### src/rtl/bcd_tick_timer.sv
// -----------------------------------------------------------------------------
// bcd_tick_timer
//
// Multi-digit BCD elapsed-time counter. It counts tick strobes from an upstream
// modulo divider under start / stop / clear control. The count is held as
// packed BCD (digit 0 in bits [3:0]) and is driven straight to the display path.
//
// Optional build macro:
//   BCD_TIMER_SATURATE_EN - when defined, an overflow holds the count at all
//                           nines, sets ovf and moves RUN -> HOLD, pulsing
//                           done. When undefined, the count wraps to zero,
//                           ovf is set and the timer stays in RUN.
//
// Parameters:
//   DIGITS    - number of BCD digits, legal range 1..8
//
// Ports:
//   clock     - system clock; all state changes happen on its rising edge
//   sreset    - synchronous reset, active-high, highest priority
//   tick      - count strobe; one count per cycle it is high while in RUN
//   start     - level; begin counting, or resume from HOLD
//   stop      - level; halt counting (RUN -> HOLD)
//   clear     - level; zero the count and the overflow flag
//   bcd_count - registered BCD count, 4*DIGITS bits
//   running   - registered, high while the FSM is in RUN
//   ovf       - registered sticky overflow flag
//   done      - registered one-cycle pulse on the edge that enters HOLD
// -----------------------------------------------------------------------------
module bcd_tick_timer #(
    parameter int DIGITS = 4
) (
    input  logic                  clock,
    input  logic                  sreset,
    input  logic                  tick,
    input  logic                  start,
    input  logic                  stop,
    input  logic                  clear,
    output logic [4*DIGITS-1:0]   bcd_count,
    output logic                  running,
    output logic                  ovf,
    output logic                  done
);

    localparam int W = 4 * DIGITS;

    typedef enum logic [1:0] {
        IDLE = 2'd0,
        RUN  = 2'd1,
        HOLD = 2'd2
    } state_t;

    // Power-up values match the values forced by sreset.
    state_t         state_r   = IDLE;
    logic [W-1:0]   count_r   = {W{1'b0}};
    logic           ovf_r     = 1'b0;
    logic           running_r = 1'b0;
    logic           done_r    = 1'b0;

    state_t         state_s;
    logic [W-1:0]   count_s;
    logic           ovf_s;
    logic           running_s;
    logic           done_s;
    logic           sat_hold_s;

    // Ripple BCD increment: each digit only advances when everything below it
    // rolled from 9 to 0, so no nibble ever leaves the 0..9 range.
    function automatic logic [W-1:0] bcd_inc(input logic [W-1:0] value);
        logic [W-1:0] result;
        logic         carry;
        result = value;
        carry  = 1'b1;
        for (int i = 0; i < DIGITS; i++) begin
            if (carry) begin
                if (value[4*i +: 4] == 4'd9) begin
                    result[4*i +: 4] = 4'd0;
                    carry            = 1'b1;
                end else begin
                    result[4*i +: 4] = value[4*i +: 4] + 4'd1;
                    carry            = 1'b0;
                end
            end else begin
                result[4*i +: 4] = value[4*i +: 4];
            end
        end
        return result;
    endfunction

    // True when every digit is 9, i.e. the next tick overflows.
    function automatic logic all_nines(input logic [W-1:0] value);
        logic result;
        result = 1'b1;
        for (int i = 0; i < DIGITS; i++) begin
            if (value[4*i +: 4] != 4'd9) begin
                result = 1'b0;
            end else begin
                result = result;
            end
        end
        return result;
    endfunction

    // Next-state, next-count and flag logic.
    always_comb begin
        state_s    = state_r;
        count_s    = count_r;
        ovf_s      = ovf_r;
        sat_hold_s = 1'b0;

        case (state_r)
            IDLE: begin
                // Count is already zero here; clear still zeroes ovf.
                if (clear) begin
                    count_s = {W{1'b0}};
                    ovf_s   = 1'b0;
                end else begin
                    count_s = count_r;
                end
                if (start) begin
                    state_s = RUN;
                end else begin
                    state_s = IDLE;
                end
            end

            RUN: begin
                // clear wins over a tick on the same edge.
                if (clear) begin
                    count_s = {W{1'b0}};
                    ovf_s   = 1'b0;
                end else if (tick) begin
                    if (all_nines(count_r)) begin
`ifdef BCD_TIMER_SATURATE_EN
                        count_s    = count_r;
                        ovf_s      = 1'b1;
                        sat_hold_s = 1'b1;
`else
                        count_s    = {W{1'b0}};
                        ovf_s      = 1'b1;
`endif
                    end else begin
                        count_s = bcd_inc(count_r);
                    end
                end else begin
                    count_s = count_r;
                end
                if (stop || sat_hold_s) begin
                    state_s = HOLD;
                end else begin
                    state_s = RUN;
                end
            end

            HOLD: begin
                // Count frozen; clear beats start.
                if (clear) begin
                    count_s = {W{1'b0}};
                    ovf_s   = 1'b0;
                    state_s = IDLE;
                end else if (start) begin
                    state_s = RUN;
                end else begin
                    state_s = HOLD;
                end
            end

            default: begin
                // Unused encoding 3 recovers to IDLE.
                state_s = IDLE;
                if (clear) begin
                    count_s = {W{1'b0}};
                    ovf_s   = 1'b0;
                end else begin
                    count_s = count_r;
                end
            end
        endcase

        running_s = (state_s == RUN);
        done_s    = (state_r == RUN) && (state_s == HOLD);
    end

    // State and output registers with synchronous reset.
    always_ff @(posedge clock) begin
        if (sreset) begin
            state_r   <= IDLE;
            count_r   <= {W{1'b0}};
            ovf_r     <= 1'b0;
            running_r <= 1'b0;
            done_r    <= 1'b0;
        end else begin
            state_r   <= state_s;
            count_r   <= count_s;
            ovf_r     <= ovf_s;
            running_r <= running_s;
            done_r    <= done_s;
        end
    end

    assign bcd_count = count_r;
    assign running   = running_r;
    assign ovf       = ovf_r;
    assign done      = done_r;

endmodule

### config.mk
export PLATFORM = asap7
export DESIGN_NAME = bcd_tick_timer
export DESIGN_NICKNAME = d
export VERILOG_FILES = /design/src/rtl/bcd_tick_timer.sv
export SDC_FILE = /design/constraint.sdc
export NUM_CORES = 1
export LEC_CHECK = 0
export ABC_AREA = 1
export BUFFER_PORTS_ARGS = -buffer_cell BUFx2_ASAP7_75t_R
export CAP_MARGIN = 30
export CORE_ASPECT_RATIO = 2
export CORE_UTILIZATION = 40
export CORNER = BC
export CTS_CLUSTER_SIZE = 24
export DETAILED_ROUTE_END_ITERATION = 10
export GPL_ROUTABILITY_DRIVEN = 0
export SETUP_SLACK_MARGIN = 30.0
export SYNTH_ARGS = -nofsm -noshare
export SYNTH_HDL_FRONTEND = slang
export SYNTH_SLANG_ARGS = --single-unit
### constraint.sdc
# times in ps, capacitances in fF
create_clock -name clock -period 350 [get_ports clock]
set_input_delay 35 -clock clock [delete_from_list [all_inputs] [get_ports clock]]
set_output_delay 35 -clock clock [all_outputs]
set_load 0.5 [all_outputs]
==> run metrics, run 1 <==
Achievable Freq 5.09 GHz; pwr dens 6560 mW/mm2; cell count after synthesis 155; Root Buffer BUFx2; fin crit period 197 ps; Synth Warn # 1; Clk pin slew, worst setup/hold paths 25 ps; post-synthesis compound-gate area fraction 17.2%; TritonRoute pass-1 iters 2; vias 1277; clk_skew 3.10 ps; Die Y 11.7 um; M2 usage 9.33%; Max Cap Viol 0; Max Root-Sink Buffers 2; Slew Viols, Final 0; HP Class in2reg; Critical Path End Type flop; nets 188; area growth from synthesis to layout 20.6%; Worst VDD drop 3.04 mV; worst slew pin tran 72.8 ps; total power 148 uW; Die X 6.84 um; Total GRT Usage 5.55%; main combinational cell family by area after synthesis simple AND/OR/NAND/NOR gates; grt ovf 0; adder and majority gate portion of the synthesized area 0%; worst setup margin 153 ps; Setup crit start kind flop; status finished, final reports clean; final hold violations 0; row cnt 35; relative slew slack 77.2%; Num Clock Sinks 20; crit path max fanout 8; global-route wire length before repair 574 um; Hold-fix buffers, CTS 0; IO Pins 25; number of remaining DRC errors 0; Antenna Cells 0; M4 usage 1.21%; post-synth top area share 31.1%; area leader, netlist DFFHQNx1; final setup vio count 0; Core Area 45.4 um2; post-CTS resize count 0; Async SR Flop Fraction 0%; syn_area_per_cell 0.121 um2; Worst Path Required 374 ps; Port Buffer Count 24; pin count of the biggest net entering global routing 11; syn_nets 161; Seq cells post-synth 20; setup_tns 0 ps; Most Crowded Layer GR M3; sequential share of the synthesized area 31.1%; GRT M3 Usage 13.5%; worst setup path category reg2reg; Starting DRT DRC Count 9; Mapped Area 18.8 um2; crit path DAT 220 ps; Setup WS pre-CTS 155 ps; Finished Cell Area 22.6 um2; post-synth cell types 26; WL final 341 um; worst skew pair latency 35 ps; largest cells by area after synthesis DFFHQNx1 31%, NAND2x1 13%, NOR2x1 7.9%; WL/cell 1.36 um; final antenna-violating net count 0; die area 80.0 um2; static leakage 13.3 nW; area post-placement 22.4 um2; unrepaired setup endpoints after global routing false; Top FF cell, synth DFFHQNx1; xor/xnor share of the synthesized area 3.42%; vias in the first global route 1316; simple-gate share of the synthesized area 40.1%; Fill cells 268; hpwl dp 289 um; via/cell ratio 5.11; fin crit share 56.2%; CTS tree done; ratio of cells with drive above 1 in the final layout 32.8%; Post-CTS Setup Bufs 0; Num CTS Buffers 3; Initial Utilization 41.3%; # H-tree levels 1
==> path summary, 6_finish.rpt <==
| kind | start | end | slack [ps] | cells past startpoint |
|---|---|---|---|---|
| setup / recovery | state_r[1]$_SDFF_PP0_ | bcd_count[11]$_SDFFE_PP0P_ | 153 | 7 |
| hold / removal | sreset | bcd_count[13]$_SDFFE_PP0P_ | 17 | 2 |
| setup reg to reg | state_r[1]$_SDFF_PP0_ | bcd_count[11]$_SDFFE_PP0P_ | 153 | 7 |
| hold reg to reg | bcd_count[6]$_SDFFE_PP0P_ | bcd_count[6]$_SDFFE_PP0P_ | 48 | 2 |
==> placed cells by master (no fill, tap or decap), types with 4 or more instances in the layout <==
| cell | synthesis | final |
|---|---|---|
| AND2x2 | 6 | 6 |
| AND3x1 | 5 | 5 |
| AO21x1 | 4 | 4 |
| AOI21x1 | 6 | 6 |
| BUFx2 | 2 | 27 |
| DFFHQNx1 | 20 | 20 |
| INVx1 | 26 | 26 |
| NAND2x1 | 28 | 28 |
| NAND3x1 | 4 | 4 |
| NOR2x1 | 17 | 17 |
| OA21x2 | 6 | 6 |
| OAI21x1 | 5 | 5 |
==> cell families after synthesis <==
family	after synthesis
buffers and inverters	32
AOI/OAI and AO/OA	28
and+or+nand+nor	71
xor gates and xnor gates	4
DFF	20
==> per-layer routing <==
metal,vias to the layer above,wire length [um]
M6,0,0
M5,0,19
M3,55,201
M4,19,14
M2,670,106
M7,-,0
M1,533,-
==> synthesized netlist by cell type (3+ instances only) <==
library cell	n
AO21x1	4
DFFHQNx1	20
INVx2	3
AND3x1	5
NAND2x1	28
OAI21x1	5
OA21x2	6
NOR2x1	17
NAND3x1	4
AOI211x1	3
AND2x2	6
NAND2x2	3
INVx1	26
OA211x2	3
XOR2x2	3
AOI21x1	6
==> cell type report <==
class | count | area, um2 | share of cell area [%]
inverter | 30 | 1.40 | 6.18
sequential | 20 | 5.83 | 25.8
clock buffer | 3 | 0.219 | 0.966
tap | 70 | 2.04 | 9.01
timing repair buffer | 24 | 1.75 | 7.73
multi-input combinational | 103 | 11.4 | 50.4
==> worst max-delay path, cell delays in order (launching register included) <==
cell and delay, ps:
DFFHQNx1 58, NAND2x2 23, NOR2x2 21, NAND2x1 27, NAND2x2 16, INVx2 16
NAND3x1 10, AOI21x1 9
==> power breakdown <==
group / internal [mW] / switching [mW] / leakage [nW] / total (mW)
Sequential: 0.0869 / 0.00150 / 3.29 / 0.0884
Clock: 0.0118 / 0.0262 / 0.130 / 0.0379
Combinational: 0.00738 / 0.0147 / 9.85 / 0.0221
Total: 0.106 / 0.0424 / 13.3 / 0.148
==> flip-flops by register name (all words and copies together), names as in the netlist <==
signal     cells
ovf            1
done           1
state_r        2
bcd_count     16
==> through the flow <==
step                      std cells  hold WS (ps)  utilization [%]
after floorplan                 155          43.4                -
after global placement          247          46.5             49.4
after detailed placement        247          47.1             49.4
after CTS                       250          17.5             49.9
after global routing            250          17.4             49.9
final                           250          17.2             49.9
Power figures use the tool's default switching activity.
==> inputs of run 2 (changes only) <==
- clock period: 350 -> 185 ps (I/O delays scaled with it)
==> run 2 against run 1 <==
Compared with the run above:
- register-to-register slack lost 140 ps
- count of clock-buffer cells in the layout increased by 1
- wire length increased by 9.7%
- power up 110%
- critical path type unchanged
==> run metrics, run 2 (synthesis results as in run 1) <==
WL final 374 um (+9.7%); combinational share of power 18.7% (+3.8 points); Num CTS Buffers 3 (unchanged); Antenna Cells 0 (unchanged); Reg-to-Reg Start bcd_count[2]$_SDFFE_PP0P_; max reg flops 16 (unchanged); Clk pin slew, worst setup/hold paths 28 ps (+3 ps); Setup crit start kind flop; most frequent cells in the layout 29 x BUFx2, 26 x INVx1, 24 x NAND2x1; unrepaired setup endpoints after global routing true; global-route wire length before repair 612 um (+6.6%); final setup vio count 0 (unchanged); # H-tree levels 1 (unchanged); vias 1389 (+8.8%); fin crit share 90.5% (+34 points); Die Y 11.7 um (unchanged); Root Buffer BUFx2; R2R Path End bcd_count[6]$_SDFFE_PP0P_; Reg power frac 54.1% (-5.5 points); Critical Path End Type flop; Max Cap Viol 0 (unchanged); number of remaining DRC errors 0 (unchanged); r2r setup slk 18 ps (-136 ps); Int Pwr 219 uW (+110%); Slew Viols, Final 0 (unchanged); CP endpoint bcd_count[6]$_SDFFE_PP0P_; vias in the first global route 1395 (+6.0%); cell count of the worst reg-to-reg path 7 (unchanged); ratio of cells with drive above 1 in the final layout 44.9% (+12 points); Achievable Freq 5.97 GHz (+17%); worst setup path category reg2reg; nets 214 (+14%); most common cell after layout, fill and taps aside BUFx2; die area 80.0 um2 (unchanged); Sw Ratio 29.1% (+0.53 points); relative slew slack 78.4% (+1.1 points); worst setup margin 17.5 ps (-136 ps); switching power 89.7 uW (+110%); Clk network pwr share 27.2% (+1.7 points); clk_skew 3.53 ps (+0.424 ps); grt ovf 0 (unchanged); hold_ws 7.41 ps (-9.81 ps); Core Area 45.4 um2 (unchanged); area post-placement 23.2 um2 (+3.4%); via/cell ratio 5.01 (-1.8%); Worst Path Required 213 ps (-161 ps); crit path max fanout 5 (-3); status finished, final reports clean; Die X 6.84 um (unchanged); hpwl dp 294 um (+1.7%); Total GRT Usage 5.86% (+0.30 points); Port Buffer Count 24 (unchanged); pin count of the biggest net entering global routing 12 (+1); WL M2 118 um (+11%); final antenna-violating net count 0 (unchanged); fin crit period 167 ps (-29.1 ps); pwr dens 12100 mW/mm2 (+84%); Fill cells 279 (+4.1%); Max Root-Sink Buffers 2 (unchanged); row cnt 35 (unchanged); worst slew pin tran 69.3 ps (-3.57 ps); IO Pins 25 (unchanged); fin util 56.3% (+6.5 points); Critical Path Start bcd_count[2]$_SDFFE_PP0P_; worst skew pair latency 35 ps (about the same); Num Clock Sinks 20 (unchanged); setup_tns 0 ps (unchanged); Worst VDD drop 4.80 mV (+58%); WL M4 23 um (+64%); final hold violations 0 (unchanged); Setup WS pre-CTS 11.1 ps (-144 ps); HP Class in2reg; Starting DRT DRC Count 4 (-5); TritonRoute pass-1 iters 2 (unchanged); static leakage 16.9 nW (+27%); WL/cell 1.35 um (-1.0%); wire length on M3 221 um (+10%); Initial Utilization 41.3% (unchanged); crit path DAT 195 ps (-25 ps); area growth from synthesis to layout 36.3%; Finished Cell Area 25.6 um2 (+13%); CTS tree done
## run 2: through the flow
stage | std cells | power, mW
floorplan | 155 | 0.208
global placement | 255 | 0.219
detailed placement | 255 | 0.220
global route | 277 | 0.315
CTS | 270 | 0.306
finish | 277 | 0.309
## run 2: power by group through the flow
stage               clock (mW)  combinational, mW  sequential, mW
floorplan                    0             0.0340           0.174
finish                  0.0840             0.0576           0.167
global route            0.0878             0.0602           0.167
detailed placement           0             0.0457           0.174
CTS                     0.0842             0.0551           0.167
global placement             0             0.0457           0.174
## run 2: cell type report
class	count	area, um2	area share, %
Sequential cell	20	5.85	22.8
Clock buffer	4	0.292	1.14
Tap cell	70	2.04	7.98
Multi-Input combinational cell	103	11.8	46.2
Inverter	30	1.40	5.47
Timing Repair Buffer	50	4.18	16.4
## run 2: layer usage
metal	part of all wire [%]	track usage [%]	up-vias
M7	0	0	-
M6	0	0	0
M5	2.7	1.38	0
M4	6.1	1.62	16
M3	59	14.5	59
M2	32	10.4	729
M1	-	-	585
## run 2: repair_timing
action / 4_1_cts / 5_1_grt
setup buffers: 11 / 6
pin swaps: 6 / 15
resized for setup: 4 / 3
endpoints found under the hold margin: 0 / 1
setup endpoints to repair: 14 / 14
gates cloned: 0 / 0
hold buffers: 0 / 1
## run 2: worst min path at each step
stage	from	slack, ps	cells after the start	end
after CTS	start	1	3	state_r[1]$_SDFF_PP0_
after global placement	start	42	3	state_r[1]$_SDFF_PP0_
after detailed placement	start	42	3	state_r[1]$_SDFF_PP0_
after floorplan	clear	27	2	bcd_count[6]$_SDFFE_PP0P_
final	sreset	7	3	bcd_count[10]$_SDFFE_PP0P_
after global routing	sreset	7	3	bcd_count[10]$_SDFFE_PP0P_
## run 2: critical path, stage by stage (launching register included)
cell and delay (ps):
DFFHQNx1 44, AND2x2 20, NAND2x2 10, OAI21x1 20, BUFx3 24, NAND2x1 11
NAND2x1 9, AND3x1 19
==> inputs of run 3 (changes only) <==
==> constraint.sdc (replaced) <==
# times in ps, capacitances in fF
create_clock -name clock -period 185 [get_ports clock]
set_input_delay 55.5 -clock clock [delete_from_list [all_inputs] [get_ports clock]]
set_output_delay 55.5 -clock clock [all_outputs]
set_load 0.5 [all_outputs]
==> run 3 against run 2 <==
Compared with the run above:
- worst hold slack improved by 27 ps
- count of clock-buffer cells in the layout unchanged
- global-route usage increased by 0.84 points
- power increased by 2.7%
- critical path type is now reg2out
- critical endpoint is now bcd_count[3]
- largest power group unchanged
==> run metrics, run 3 (synthesis results as in run 1) <==
WL M2 123 um (+4.2%); WL M4 16 um (-30%); Reg-to-Reg Start state_r[0]$_SDFF_PP0_; Hold Path Stages 2 (-1); most common cell after layout, fill and taps aside BUFx3; Max Cap Viol 0 (unchanged); pwr dens 11100 mW/mm2 (-8.0%); Starting DRT DRC Count 2 (-2); grt ovf 0 (unchanged); worst slew pin tran 45.6 ps (-23.6 ps); Initial Utilization 41.3% (unchanged); Antenna Cells 0 (unchanged); final hold violations 0 (unchanged); Critical Path End Type output port; Setup WS pre-CTS 1.76 ps (-9.33 ps); Clk pin slew, worst setup/hold paths 28 ps (about the same); ratio of cells with drive above 1 in the final layout 58.6% (+14 points); r2r setup slk 19 ps (+2 ps); Worst Path Required 130 ps (-83 ps); static leakage 21.3 nW (+26%); final setup vio count 0 (unchanged); area growth from synthesis to layout 52.1%; Finished Cell Area 28.6 um2 (+12%); Die X 6.84 um (unchanged); global-route wire length before repair 689 um (+13%); cell family with most CP delay flip-flops; fin crit share 91.0% (+0.44 points); worst setup path category reg2out; crit path DAT 113 ps (-82 ps); number of remaining DRC errors 0 (unchanged); Setup crit start kind flop; IO Pins 25 (unchanged); Num CTS Buffers 3 (unchanged); critical path buffer and inverter count 3 (+2); hold path start sreset; cell count of the worst reg-to-reg path 7 (unchanged); Num Clock Sinks 20 (unchanged); fin util 62.9% (+6.5 points); Hold-fix buffers, CTS 0 (unchanged); unrepaired setup endpoints after global routing true; final antenna-violating net count 0 (unchanged); Worst VDD drop 4.83 mV (+0.55%); setup_tns 0 ps (unchanged); status finished, final reports clean; TritonRoute pass-1 iters 3 (+1); max reg flops 16 (unchanged); # H-tree levels 1 (unchanged); Fill cells 259 (-7.2%); pin count of the biggest net entering global routing 12 (unchanged); vias in the first global route 1607 (+15%); Slew Viols, Final 0 (unchanged); Multi-input gate area 12.0 um2 (+1.5%); CTS tree done; crit path cell chain BUFx3, INVx2, BUFx3; wire length on M3 263 um (+19%); most frequent CP cell BUFx3; Total GRT Usage 6.70% (+0.84 points); CP peak stage delay 44 ps (about the same); HP Class in2reg; crit path max fanout 2 (-3); worst skew pair latency 35 ps (about the same); area post-placement 23.6 um2 (+1.6%); WL/cell 1.39 um (+3.0%); Hold Path End bcd_count[1]$_SDFFE_PP0P_; Die Y 11.7 um (unchanged); Port Buffer Count 24 (unchanged); via/cell ratio 4.89 (-2.5%); FF+latch area 5.86 um2 (+0.25%); Root Buffer BUFx2; R2R Path End bcd_count[7]$_SDFFE_PP0P_; most frequent cells in the layout 65 x BUFx3, 22 x NAND2x1, 18 x DFFHQNx1; worst setup margin 16.7 ps (-0.820 ps); hpwl dp 317 um (+7.8%); row cnt 35 (unchanged); vias 1477 (+6.3%); Max Root-Sink Buffers 2 (unchanged); relative slew slack 85.7% (+7.4 points); WL final 420 um (+12%); Core Area 45.4 um2 (unchanged); clk_skew 2.96 ps (-0.561 ps); fin crit period 168 ps (+0.820 ps); die area 80.0 um2 (unchanged); Achievable Freq 5.94 GHz (-0.49%); nets 239 (+12%); Worst path slowest cell DFFHQNx1
==> run 3: cell count changes in the layout (fill, tap and decap cells not counted), sizes merged <==
| cell | before | now |
|---|---|---|
| BUF | 54 | 79 |
==> run 3: layout make-up <==
class,count,share of cell area (%)
Inverter,30,5.67
Timing Repair Buffer,75,23.5
Sequential cell,20,20.5
Clock buffer,4,1.17
Multi-Input combinational cell,103,42.0
Tap cell,70,7.15
==> run 3: timing repair <==
item / CTS / global route
gates resized for setup: 37 / 9
pin swaps: 12 / 13
setup buffers: 27 / 12
setup endpoints to repair: 31 / 33
==> run 3: worst max-delay path by stage <==
stage	end	cells after the start	startpoint	slack [ps]
final	bcd_count[3]	3	bcd_count[3]$_SDFFE_PP0P_	17
after global routing	bcd_count[2]	3	bcd_count[2]$_SDFFE_PP0P_	12
after CTS	bcd_count[2]	3	bcd_count[2]$_SDFFE_PP0P_	16
after detailed placement	bcd_count[7]$_SDFFE_PP0P_	7	tick	2
after global placement	bcd_count[5]$_SDFFE_PP0P_	7	tick	4
after floorplan	bcd_count[5]$_SDFFE_PP0P_	6	bcd_count[1]$_SDFFE_PP0P_	5
==> run 3: worst reg2reg max path: cells and delay by family (launching register included) <==
kind	cells	stage delay (ps)
flops	1	48
buf+inv	2	37
compound gates	1	26
simple gates	4	49
==> run 3: where the power goes <==
part	leakage [nW]	switching (mW)	internal, mW
Combinational	17.7	0.0334	0.0267
Clock	0.217	0.0546	0.0351
Sequential	3.38	0.00245	0.165
==> run 3: routing by layer <==
| layer | share of wire [%] | up-vias | GRT usage, % |
|---|---|---|---|
| M4 | 3.8 | 19 | 1.31 |
| M7 | 0 | - | 0 |
| M5 | 3.8 | 0 | 2.60 |
| M1 | - | 635 | - |
| M2 | 29 | 782 | 10.3 |
| M6 | 0 | 0 | 0 |
| M3 | 63 | 41 | 17.5 |
==> run 3: metrics by stage <==
step / instances / hold slack, ps / total power, mW
4_1_cts: 290 / 34.2 / 0.314
2_1_floorplan: 155 / 43.5 / 0.208
5_1_grt: 302 / 34.6 / 0.325
6_report: 302 / 34.3 / 0.317
3_3_place_gp: 259 / 47.0 / 0.222
3_5_place_dp: 259 / 47.9 / 0.222
